<file path="src/rtl/axil_manager.sv">
// Single-outstanding AXI4-Lite manager: turns a valid/ready command stream into
// one AW/W/B or AR/R transaction at a time and returns the result on a response stream.
module axil_manager #(
    parameter int DATA_WIDTH      = 32,
    parameter int ADDRESS_WIDTH   = 4,
    parameter int ERR_COUNT_WIDTH = 16
) (
    input  logic                       axi_aclk_in,
    input  logic                       axi_areset_in,

    input  logic                       cmd_valid_in,
    output logic                       cmd_ready_out,
    input  logic                       cmd_write_in,
    input  logic [ADDRESS_WIDTH-1:0]   cmd_addr_in,
    input  logic [DATA_WIDTH-1:0]      cmd_wdata_in,
    input  logic [DATA_WIDTH/8-1:0]    cmd_wstrb_in,

    output logic                       rsp_valid_out,
    input  logic                       rsp_ready_in,
    output logic                       rsp_write_out,
    output logic [DATA_WIDTH-1:0]      rsp_rdata_out,
    output logic [1:0]                 rsp_resp_out,
    output logic [ERR_COUNT_WIDTH-1:0] err_count_out,

    output logic [ADDRESS_WIDTH-1:0]   axi_awaddr_out,
    output logic [2:0]                 axi_awprot_out,
    output logic                       axi_awvalid_out,
    input  logic                       axi_awready_in,

    output logic [DATA_WIDTH-1:0]      axi_wdata_out,
    output logic [DATA_WIDTH/8-1:0]    axi_wstrb_out,
    output logic                       axi_wvalid_out,
    input  logic                       axi_wready_in,

    input  logic [1:0]                 axi_bresp_in,
    input  logic                       axi_bvalid_in,
    output logic                       axi_bready_out,

    output logic [ADDRESS_WIDTH-1:0]   axi_araddr_out,
    output logic [2:0]                 axi_arprot_out,
    output logic                       axi_arvalid_out,
    input  logic                       axi_arready_in,

    input  logic [DATA_WIDTH-1:0]      axi_rdata_in,
    input  logic [1:0]                 axi_rresp_in,
    input  logic                       axi_rvalid_in,
    output logic                       axi_rready_out
);
    localparam int STRB_WIDTH = DATA_WIDTH / 8;

    typedef enum logic [2:0] {
        IDLE    = 3'd0,
        WR_REQ  = 3'd1,
        WR_RESP = 3'd2,
        RD_REQ  = 3'd3,
        RD_RESP = 3'd4,
        RSP     = 3'd5
    } state_t;

    state_t state, state_next;

    logic                       aw_done, w_done;
    logic [ADDRESS_WIDTH-1:0]   awaddr, araddr;
    logic [DATA_WIDTH-1:0]      wdata;
    logic [STRB_WIDTH-1:0]      wstrb;
    logic                       rsp_write;
    logic [DATA_WIDTH-1:0]      rsp_rdata;
    logic [1:0]                 rsp_resp;
    logic [ERR_COUNT_WIDTH-1:0] err_count;

    logic cmd_hs, aw_hs, w_hs, b_hs, ar_hs, r_hs, rsp_hs;
    logic capture;
    logic [1:0] captured_resp;

    assign cmd_ready_out = (state == IDLE) && !axi_areset_in;

    assign cmd_hs = cmd_valid_in && cmd_ready_out;
    assign aw_hs  = axi_awvalid_out && axi_awready_in;
    assign w_hs   = axi_wvalid_out && axi_wready_in;
    assign b_hs   = axi_bready_out && axi_bvalid_in;
    assign ar_hs  = axi_arvalid_out && axi_arready_in;
    assign r_hs   = axi_rready_out && axi_rvalid_in;
    assign rsp_hs = rsp_valid_out && rsp_ready_in;

    assign capture       = b_hs || r_hs;
    assign captured_resp = b_hs ? axi_bresp_in : axi_rresp_in;

    // State register
    always_ff @(posedge axi_aclk_in) begin
        if (axi_areset_in) begin
            state <= IDLE;
        end else begin
            state <= state_next;
        end
    end

    // Next-state logic
    always_comb begin
        state_next = state;
        case (state)
            IDLE:    if (cmd_hs) state_next = cmd_write_in ? WR_REQ : RD_REQ;
            // AW and W may finish on different edges or the same one
            WR_REQ:  if ((aw_done || aw_hs) && (w_done || w_hs)) state_next = WR_RESP;
            WR_RESP: if (b_hs) state_next = RSP;
            RD_REQ:  if (ar_hs) state_next = RD_RESP;
            RD_RESP: if (r_hs) state_next = RSP;
            RSP:     if (rsp_hs) state_next = IDLE;
            default: state_next = IDLE;
        endcase
    end

    // Output logic: valids/readies decode from registered state and done flags only
    always_comb begin
        axi_awvalid_out = (state == WR_REQ) && !aw_done;
        axi_wvalid_out  = (state == WR_REQ) && !w_done;
        axi_bready_out  = (state == WR_RESP);
        axi_arvalid_out = (state == RD_REQ);
        axi_rready_out  = (state == RD_RESP);
        rsp_valid_out   = (state == RSP);
    end

    // Datapath: payload latches, per-channel done flags, response capture, error count
    always_ff @(posedge axi_aclk_in) begin
        if (axi_areset_in) begin
            aw_done   <= 1'b0;
            w_done    <= 1'b0;
            awaddr    <= '0;
            araddr    <= '0;
            wdata     <= '0;
            wstrb     <= '0;
            rsp_write <= 1'b0;
            rsp_rdata <= '0;
            rsp_resp  <= 2'b00;
            err_count <= '0;
        end else begin
            if (cmd_hs) begin
                aw_done <= 1'b0;
                w_done  <= 1'b0;
                if (cmd_write_in) begin
                    awaddr <= cmd_addr_in;
                    wdata  <= cmd_wdata_in;
                    wstrb  <= cmd_wstrb_in;
                end else begin
                    araddr <= cmd_addr_in;
                end
            end
            if (aw_hs) aw_done <= 1'b1;
            if (w_hs)  w_done  <= 1'b1;

            if (b_hs) begin
                rsp_write <= 1'b1;
                rsp_rdata <= '0;
                rsp_resp  <= axi_bresp_in;
            end else if (r_hs) begin
                rsp_write <= 1'b0;
                rsp_rdata <= axi_rdata_in;
                rsp_resp  <= axi_rresp_in;
            end

            if (capture && (captured_resp != 2'b00) &&
                (err_count != {ERR_COUNT_WIDTH{1'b1}})) begin
                err_count <= err_count + 1'b1;
            end
        end
    end

    assign axi_awaddr_out = awaddr;
    assign axi_awprot_out = 3'b000;
    assign axi_wdata_out  = wdata;
    assign axi_wstrb_out  = wstrb;
    assign axi_araddr_out = araddr;
    assign axi_arprot_out = 3'b000;

    assign rsp_write_out  = rsp_write;
    assign rsp_rdata_out  = rsp_rdata;
    assign rsp_resp_out   = rsp_resp;
    assign err_count_out  = err_count;

endmodule

</file>
<file path="config.mk">
export PLATFORM = asap7
export DESIGN_NAME = axil_manager
export DESIGN_NICKNAME = d
export VERILOG_FILES = /design/src/rtl/axil_manager.sv
export SDC_FILE = /design/constraint.sdc
export NUM_CORES = 1
export LEC_CHECK = 0
export ABC_CLOCK_PERIOD_IN_PS = 488
export BUFFER_PORTS_ARGS = -buffer_cell BUFx2_ASAP7_75t_R
export CAP_MARGIN = 40
export CORE_ASPECT_RATIO = 1.75
export CORE_MARGIN = 2.5
export CORE_UTILIZATION = 54
export CORNER = BC
export DETAILED_ROUTE_END_ITERATION = 10
export PLACE_DENSITY = 0.86
export SLEW_MARGIN = 20
export SYNTH_ARGS = -nofsm -noshare
export SYNTH_HDL_FRONTEND = slang
export SYNTH_SLANG_ARGS = --single-unit
</file>
<file path="constraint.sdc">
# times in ps, capacitances in fF
create_clock -name axi_aclk_in -period 488 [get_ports axi_aclk_in]
set_input_delay 48.8 -clock axi_aclk_in [delete_from_list [all_inputs] [get_ports axi_aclk_in]]
set_output_delay 48.8 -clock axi_aclk_in [all_outputs]
set_load 1 [all_outputs]
</file>
* Word level (Yosys, flattened, before mapping)
Cells that the tools add are included.
** Storage, ports and cells
- Bits in registers :: 100
- Word-level logic and storage cells :: 69
** Cells by class
- Add/sub/neg operators :: 1
- Eq/ne operators :: 12
- Mux-type cells :: 16
- Bitwise gates (word level) :: 1
- Reduce and logical (&&, ||, !) cells :: 28
** Operators by type and width (number)
- 3-bit 2-to-1 mux :: 6
- 3-bit case mux with 6 select lines :: 1
- 16-bit by 1-bit adder with 16-bit output, second input constant :: 1
- 16-bit != test, second input constant :: 1
- 1-bit logical AND :: 13
- 2-bit 2-to-1 mux :: 4
- 2-bit by 1-bit != test with 1-bit output, second input constant :: 4
- 2-bit nonzero test :: 4
- 3-bit by 2-bit equality test with 1-bit output, second input constant :: 2
- 3-bit equality test, second input constant :: 2
- 6-bit AND reduction :: 1
- 1-bit 2-to-1 mux :: 5
- 2-bit != test, second input constant :: 2
- 2-bit AND reduction :: 2
- 3-bit by 1-bit equality test with 1-bit output, second input constant :: 1
- 1-bit zero test :: 3
- 3-bit zero test :: 1
- 1-bit logical OR :: 3
- 2-bit OR reduction :: 1
- 1-bit NOT :: 1

* Logic depth before layout (Yosys ltp)
Gate-level depths: netlist of run 1.
- Depth in word-level cells :: 7
- Gate-level depth with buffers :: 8
- Mapped depth without buffers :: 5

* Worst setup path before layout of run 1
Ideal clock, no wire load.
- Path kind :: reg-to-reg
- From :: register err_count[13], in the netlist err_count_out[13]
- To :: register err_count[1], in the netlist err_count_out[1]
- Setup time :: 14.9 ps
- Data arrival time :: 178.3 ps
- Slack :: 294.8 ps
- Stages on the path, launching flop included :: 6
- Buffers on the path :: 0
- Path through :: DFFHQNx1 -> OR4x2 -> OR4x1 -> OA211x2 -> XNOR2x1 -> AND2x4
** On the way
- Longest elaborated chain between the ends :: 2
** Ends and longest elaborated chain
- start: declaration :: RTL line 69 : logic [ERR_COUNT_WIDTH-1:0] err_count;
- start signal: assignment :: RTL line 162 : err_count <= err_count + 1'b1;
- 16-bit != test :: RTL line 161 : (err_count != {ERR_COUNT_WIDTH{1'b1}})) begin
- 1-bit logical AND :: RTL line 160 : if (capture && (captured_resp != 2'b00) &&
Every way passes these cells.
A chain may end at the register's enable or synchronous reset.

* Final worst setup path of run 1
- From :: register state[0]
- To :: output port axi_awvalid_out
** On the way
- Longest elaborated chain between the ends :: 2
** Ends and longest elaborated chain
- start: declaration :: RTL line 60 : state_t state, state_next;
- start signal: assignment :: RTL line 93 : state <= state_next;
- 3-bit by 1-bit equality test with 1-bit output :: RTL line 114 : axi_awvalid_out = (state == WR_REQ) && !aw_done;
- 1-bit logical AND :: RTL line 114
- end: declaration :: RTL line 27 : output logic axi_awvalid_out,
Every way passes these cells.

==> results of run 1 <==
[per-stage QoR]
stage          hold slack [ps]  std cells  power [mW]
2_1_floorplan            37.26        522      0.6695
3_3_place_gp             39.09        775      0.7361
3_5_place_dp             38.79        775      0.7414
4_1_cts                  13.73        791      0.9621
5_1_grt                  12.63        792      0.9888
6_report                 14.58        792      0.9603
[metal layers]
layer  vias to the layer above  wire length, µm  GRT usage
M7                           -                0          0
M1                        2029                -          -
M4                         157              201    0.04406
M5                           0              249    0.06985
M2                        2659              517     0.1304
M6                           0                0          0
M3                         331              833     0.1558
[power by group through the flow]
stage | registers (mW) | clock network (mW) | logic [mW]
finish | 0.414 | 0.232 | 0.315
global route | 0.416 | 0.242 | 0.331
CTS | 0.414 | 0.233 | 0.316
detailed placement | 0.427 | 0 | 0.314
global placement | 0.427 | 0 | 0.310
floorplan | 0.419 | 0 | 0.251
[path summary, 6_finish.rpt]
path                            end
hold / removal      rsp_resp_out[0]
hold reg to reg   err_count_out[15]
setup reg to reg   axi_wdata_out[1]
setup / recovery    axi_awvalid_out
[final cells by class]
type	count	area share
Clock buffer	12	0.02348
Multi-Input combinational cell	265	0.3370
Timing Repair Buffer	190	0.1723
Inverter	109	0.05897
Sequential cell	100	0.3585
Tie cell	6	0.003226
Clock inverter	4	0.008604
Tap cell	106	0.03800
[layout by cell type (no fill, tap or decap), types with 2 or more instances in the layout]
master,netlist,routed
INVx1,108,108
BUFx24,0,2
BUFx2,30,187
NAND3x1,3,3
AOI221x1,2,2
DFFHQNx1,100,100
AND4x1,5,5
OR4x2,2,2
OA21x2,9,9
AND2x2,7,7
AND3x1,15,15
NAND2x1,9,9
BUFx4,0,9
NAND2x2,2,2
OR2x2,33,33
OR3x1,5,5
AOI21x1,5,5
BUFx3,3,2
NOR2x1,12,12
AOI211x1,4,4
AO21x1,59,59
AND5x1,2,2
OA211x2,81,81
INVx6,0,2
TIELOx1,1,6
[registers in the layout, indices dropped and copies added (netlist names)]
| signal | flops |
|---|---|
| state | 3 |
| rsp_rdata_out | 32 |
| rsp_write_out | 1 |
| axi_wdata_out | 32 |
| axi_araddr_out | 4 |
| aw_done | 1 |
| w_done | 1 |
| axi_awaddr_out | 4 |
| axi_wstrb_out | 4 |
| err_count_out | 16 |
| rsp_resp_out | 2 |
[worst reg2reg max path, stage delays in order (launching register included)]
cell	delay, ps
DFFHQNx1	64
AND3x1	36
AND3x1	27
BUFx3	39
AO21x1	42
OA211x2	19
[logic make-up after synthesis]
| kind of cell | Yosys count |
|---|---|
| AOI/OAI and AO/OA | 163 |
| buffers and inverters | 151 |
| and+or+nand+nor | 101 |
| DFF | 100 |
| xor gates and xnor gates | 1 |
| other | 1 |
==> flow_metrics.tcl, run 1 <==
set metrics [dict create \
    hp-start "axi_bresp_in[0]" \
    p_int_mw 0.6657 \
    cts_inserted_buffers 9 \
    grt_pass1_vias 5139 \
    synth_warnings 1 \
    yosys.area.top_type "DFFHQNx1" \
    critPathKind "reg -> out" \
    cp_data_required_time_ps 439 \
    synth_flop_cell "DFFHQNx1" \
    ctsResizeCount 0 \
    cts_tree "done" \
    synth_top_area_share 0.4478 \
    cp.depth 4 \
    r2r-start "state[2]" \
    core-area_um2 118.2 \
    hpwl_um 1430 \
    drv_slew 0 \
    cts_buffer_depth 2 \
    placement.io_buffers 187 \
    cts_setup_buffers 0 \
    ys_ff_latch 100 \
    ir_worst_vdd_mv 3.271 \
    gp_congestion 0.5743 \
    cellPowerDensity_mw_per_mm2 11810 \
    synth_area_um2 65.11 \
    slowest_delay_ps 55 \
    drt-wirelength-per-cell_um 2.275 \
    yosys.cell_count.top_type "INVx1" \
    clk_latency_ps 50 \
    critPathTopFamily "flip-flops" \
    comb_power_share 0.328 \
    vias 5176 \
    grt-ovfl-total 0 \
    grt_max_degree 62 \
    placed_area_um2 78.53 \
    fin_skew_ps 3.620 \
    pre_cts_ws_ps 196.1 \
    drt_wl_total_um 1802 \
    setup-tns-final_ps 0 \
    antenna-diode-count 0 \
    switching_power_mw 0.2945 \
    clk_pin_slew_ps 24 \
    status "finished clean" \
    min_period_ps 244.6 \
    path_cells "INVx1 -> AND3x1 -> AND2x2 -> BUFx2" \
    rr_worst_depth 5 \
    drc 0 \
    via_per_inst 6.535 \
    startpoint "state[0]" \
    fin_crit_sh 0.5013 \
    num-fill-cells 647 \
    first_iter_violations 207 \
    ys_seq_area_frac 0.4478 \
    synth.distinct_cells 35 \
    syn_area_per_cell_um2 0.1259 \
    synthSimpleGateAreaFrac 0.1464 \
    setup_ws_ps 243.4 \
    grt_pass1_wl_um 2676 \
    finish.utilization 0.6880 \
    synth_compound_area_frac 0.2718 \
    end_kind "output port" \
    yosys.area_share.adder 0 \
    hold_viol 0 \
    seqCellArea_um2 29.16 \
    p_leak_nw 53.54 \
    synth_xor_area_frac 0.002687 \
    r2r_slack_ps 252 \
    dieWidth_um 13.30 \
    seqPwrFrac 0.431 \
    area_growth_syn_to_layout_pct 24.92 \
    synth_common_cells "108 x INVx1, 100 x DFFHQNx1, 81 x OA211x2, 59 x AO21x1, 33 x OR2x2" \
    nets 767 \
    ios 194 \
    drv_cap 0 \
    swShare 0.3067 \
    rsz0062_at_grt "no" \
    maxSlewHeadroom 0.5850 \
    pwr-share-clk 0.241 \
    async_reset_ff_frac 0 \
    cp_max_fo 8 \
    clock-sinks 100 \
    clock-root-buffer "BUFx4" \
    die_y_um 19.53 \
    tightest_slew_ps 132.8 \
    synthTopCellsByArea "DFFHQNx1 45%, OA211x2 15%, AO21x1 7.9%" \
    firstDrtPassIters 3 \
    start_util 0.5507 \
    worst_path_max_delay_cell "DFFHQNx1" \
    min_path_cells 3 \
    row_count 53 \
    synth_comb_area_leader "compound AO/OA/AOI/OAI gates" \
    grt_usage 0.08074 \
    finalSetupViolations 0 \
    cts_hold_buf 0 \
    final_area_um2 81.34 \
    cp-start-kind "flop" \
    hold_class "in -> reg" \
    critPathArrivalTime_ps 196 \
    clock.fmax_mhz 4088 \
    dieArea_um2 259.7 \
    cp_num_buf_inv 2 \
    drive_gt1_frac 0.5044 \
    synthCells 517 \
    multi_input_area_um2 27.41 \
    antenna_left 0 \
    htreeDepth 3 \
]
(Power assumes the default switching activity.)
==> run 2, diff against run 1 <==
- ABC_CLOCK_PERIOD_IN_PS: 488 -> 220
- CORE_UTILIZATION: 54 -> 46
- PLACE_DENSITY: 0.86 -> 0.79
- clock period: 488 -> 220 ps (I/O delays scaled with it)
==> run 2 against run 1 <==
Compared with the run above:
- cell count grew 8.8%
- core utilization decreased by 6.0 points
- power increased by 130%
- combinational power is 140% higher
- sequential share of layout area down 2.0 points
- non-clock buffer count grew 62
- register-to-register slack worse by 230 ps
- clock power grew 130%
- via count rose by 4.8%
- hold slack worse by 12 ps
- clock skew is 0.34 ps lower
- critical path type unchanged
==> flow_metrics.tcl, run 2 (synthesis results as in run 1) <==
set metrics [dict create \
    gp_congestion 0.5302 \
    finalSetupViolations 0 \
    clk_latency_ps 49 \
    slowest_delay_ps 41 \
    grt_pass1_wl_um 2774 \
    grt_usage 0.07449 \
    clk_pin_slew_ps 22 \
    maxSlewHeadroom 0.6787 \
    hp-start "axi_areset_in" \
    grt-ovfl-total 0 \
    core-area_um2 137.1 \
    cellPowerDensity_mw_per_mm2 25430 \
    via_per_inst 6.292 \
    grt_max_degree 61 \
    vias 5424 \
    die_y_um 20.74 \
    dieWidth_um 13.99 \
    r2r_slack_ps 18 \
    drc 0 \
    placed_area_um2 79.87 \
    dp.cells 795 \
    p_leak_nw 57.06 \
    final_cell_mix "240 x BUFx2, 108 x INVx1, 100 x DFFHQNx1" \
    area_growth_syn_to_layout_pct 32.33 \
    cp-start-kind "flop" \
    worst_path_max_delay_cell "DFFHQNx1" \
    rr_worst_depth 6 \
    cts_inserted_buffers 9 \
    fin_skew_ps 3.284 \
    min_path_cells 3 \
    ir_worst_vdd_mv 7.799 \
    final_common_cell "BUFx2" \
    min_period_ps 209.2 \
    grt_pass1_vias 5260 \
    drive_gt1_frac 0.5468 \
    critPathKind "reg -> out" \
    drt-wirelength-per-cell_um 2.147 \
    dieArea_um2 290.2 \
    r2r-start "state[2]" \
    clock-root-buffer "BUFx4" \
    hold_class "in -> reg" \
    status "finished clean" \
    ios 194 \
    cp_data_required_time_ps 198 \
    clock-sinks 100 \
    drv_slew 0 \
    drt_wl_total_um 1851 \
    first_iter_violations 135 \
    row_count 57 \
    start_util 0.4749 \
    r2r-end "rsp_rdata_out[7]" \
    hpwl_um 1467 \
    placement.io_buffers 187 \
    rsz0062_at_grt "no" \
    fin_crit_sh 0.9511 \
    cts_setup_buffers 0 \
    tightest_slew_ps 102.8 \
    setup-tns-final_ps 0 \
    hold_viol 0 \
    drv_cap 0 \
    end_kind "output port" \
    nets 829 \
    path_cells "BUFx3 -> INVx1 -> AND3x2 -> AND2x2 -> BUFx2" \
    final_area_um2 86.17 \
    firstDrtPassIters 4 \
    cts_tree "done" \
    antenna_left 0 \
    layout.cells.non_filler 862 \
    cts_buffer_depth 2 \
    antenna-diode-count 0 \
    htreeDepth 3 \
    critPathArrivalTime_ps 187 \
    min_to "err_count_out[15]" \
    cp_max_fo 7 \
    clock.fmax_mhz 4779 \
]
run 2: through the flow:
stage | worst slack [ps] | hold slack (ps) | power (mW) | utilization
after global routing | 2.376 | -0.06200 | 2.260 | 0.6284
after floorplan | 26.77 | 26.83 | 1.485 | -
after detailed placement | 16.21 | 38.79 | 1.666 | 0.5825
final | 10.77 | 2.661 | 2.191 | 0.6284
after CTS | 5.372 | 0.8328 | 2.199 | 0.6256
after global placement | 20.72 | 39.06 | 1.654 | 0.5825
run 2: worst max-delay path by stage:
| stage | startpoint | to | slack (ps) | depth (start not counted) |
|---|---|---|---|---|
| 3_5_place_dp | state[2] | rsp_rdata_out[7] | 16 | 6 |
| 3_3_place_gp | state[2] | rsp_rdata_out[4] | 21 | 6 |
| 2_1_floorplan | err_count_out[13] | err_count_out[1] | 27 | 5 |
| 4_1_cts | state[0] | axi_awvalid_out | 5 | 5 |
| 5_1_grt | state[0] | axi_awvalid_out | 2 | 5 |
| 6_report | state[0] | axi_awvalid_out | 11 | 5 |
run 2: layout make-up:
class / instances / area (µm²)
fillers: 727 / 50.96
flip-flops and latches: 100 / 29.16
tie cells: 6 / 0.2624
clock inverters: 2 / 0.1895
clock buffers: 14 / 2.377
well taps: 114 / 3.324
multi-input cells: 265 / 27.43
repair buffers: 252 / 18.63
inverters: 109 / 4.797
run 2: routing by layer:
layer / track usage / part of all wire / wire [µm]
M2: 0.1391 / 0.33 / 610
M6: 0 / 0 / 0
M5: 0.03766 / 0.078 / 145
M7: 0 / 0 / 0
M3: 0.1487 / 0.47 / 864
M4: 0.03951 / 0.12 / 229
run 2: power breakdown:
part	leakage, nW	internal [mW]	total [mW]	switching [mW]
Clock	2.29	0.297	0.536	0.239
Sequential	16.4	0.864	0.900	0.0361
Combinational	38.4	0.393	0.756	0.363
Total	57.1	1.55	2.19	0.638
run 2: worst max-delay path, delay by kind of cell, from the launching register on:
family | cells | cell delay (ps)
simple gates | 2 | 48
flops | 1 | 41
buf+inv | 3 | 49
run 2: what timing repair did:
action,4_1_cts,5_1_grt
resized for setup,0,1
hold endpoints to repair,48,5
endpoints found under the setup margin,0,1
hold buffers,46,5
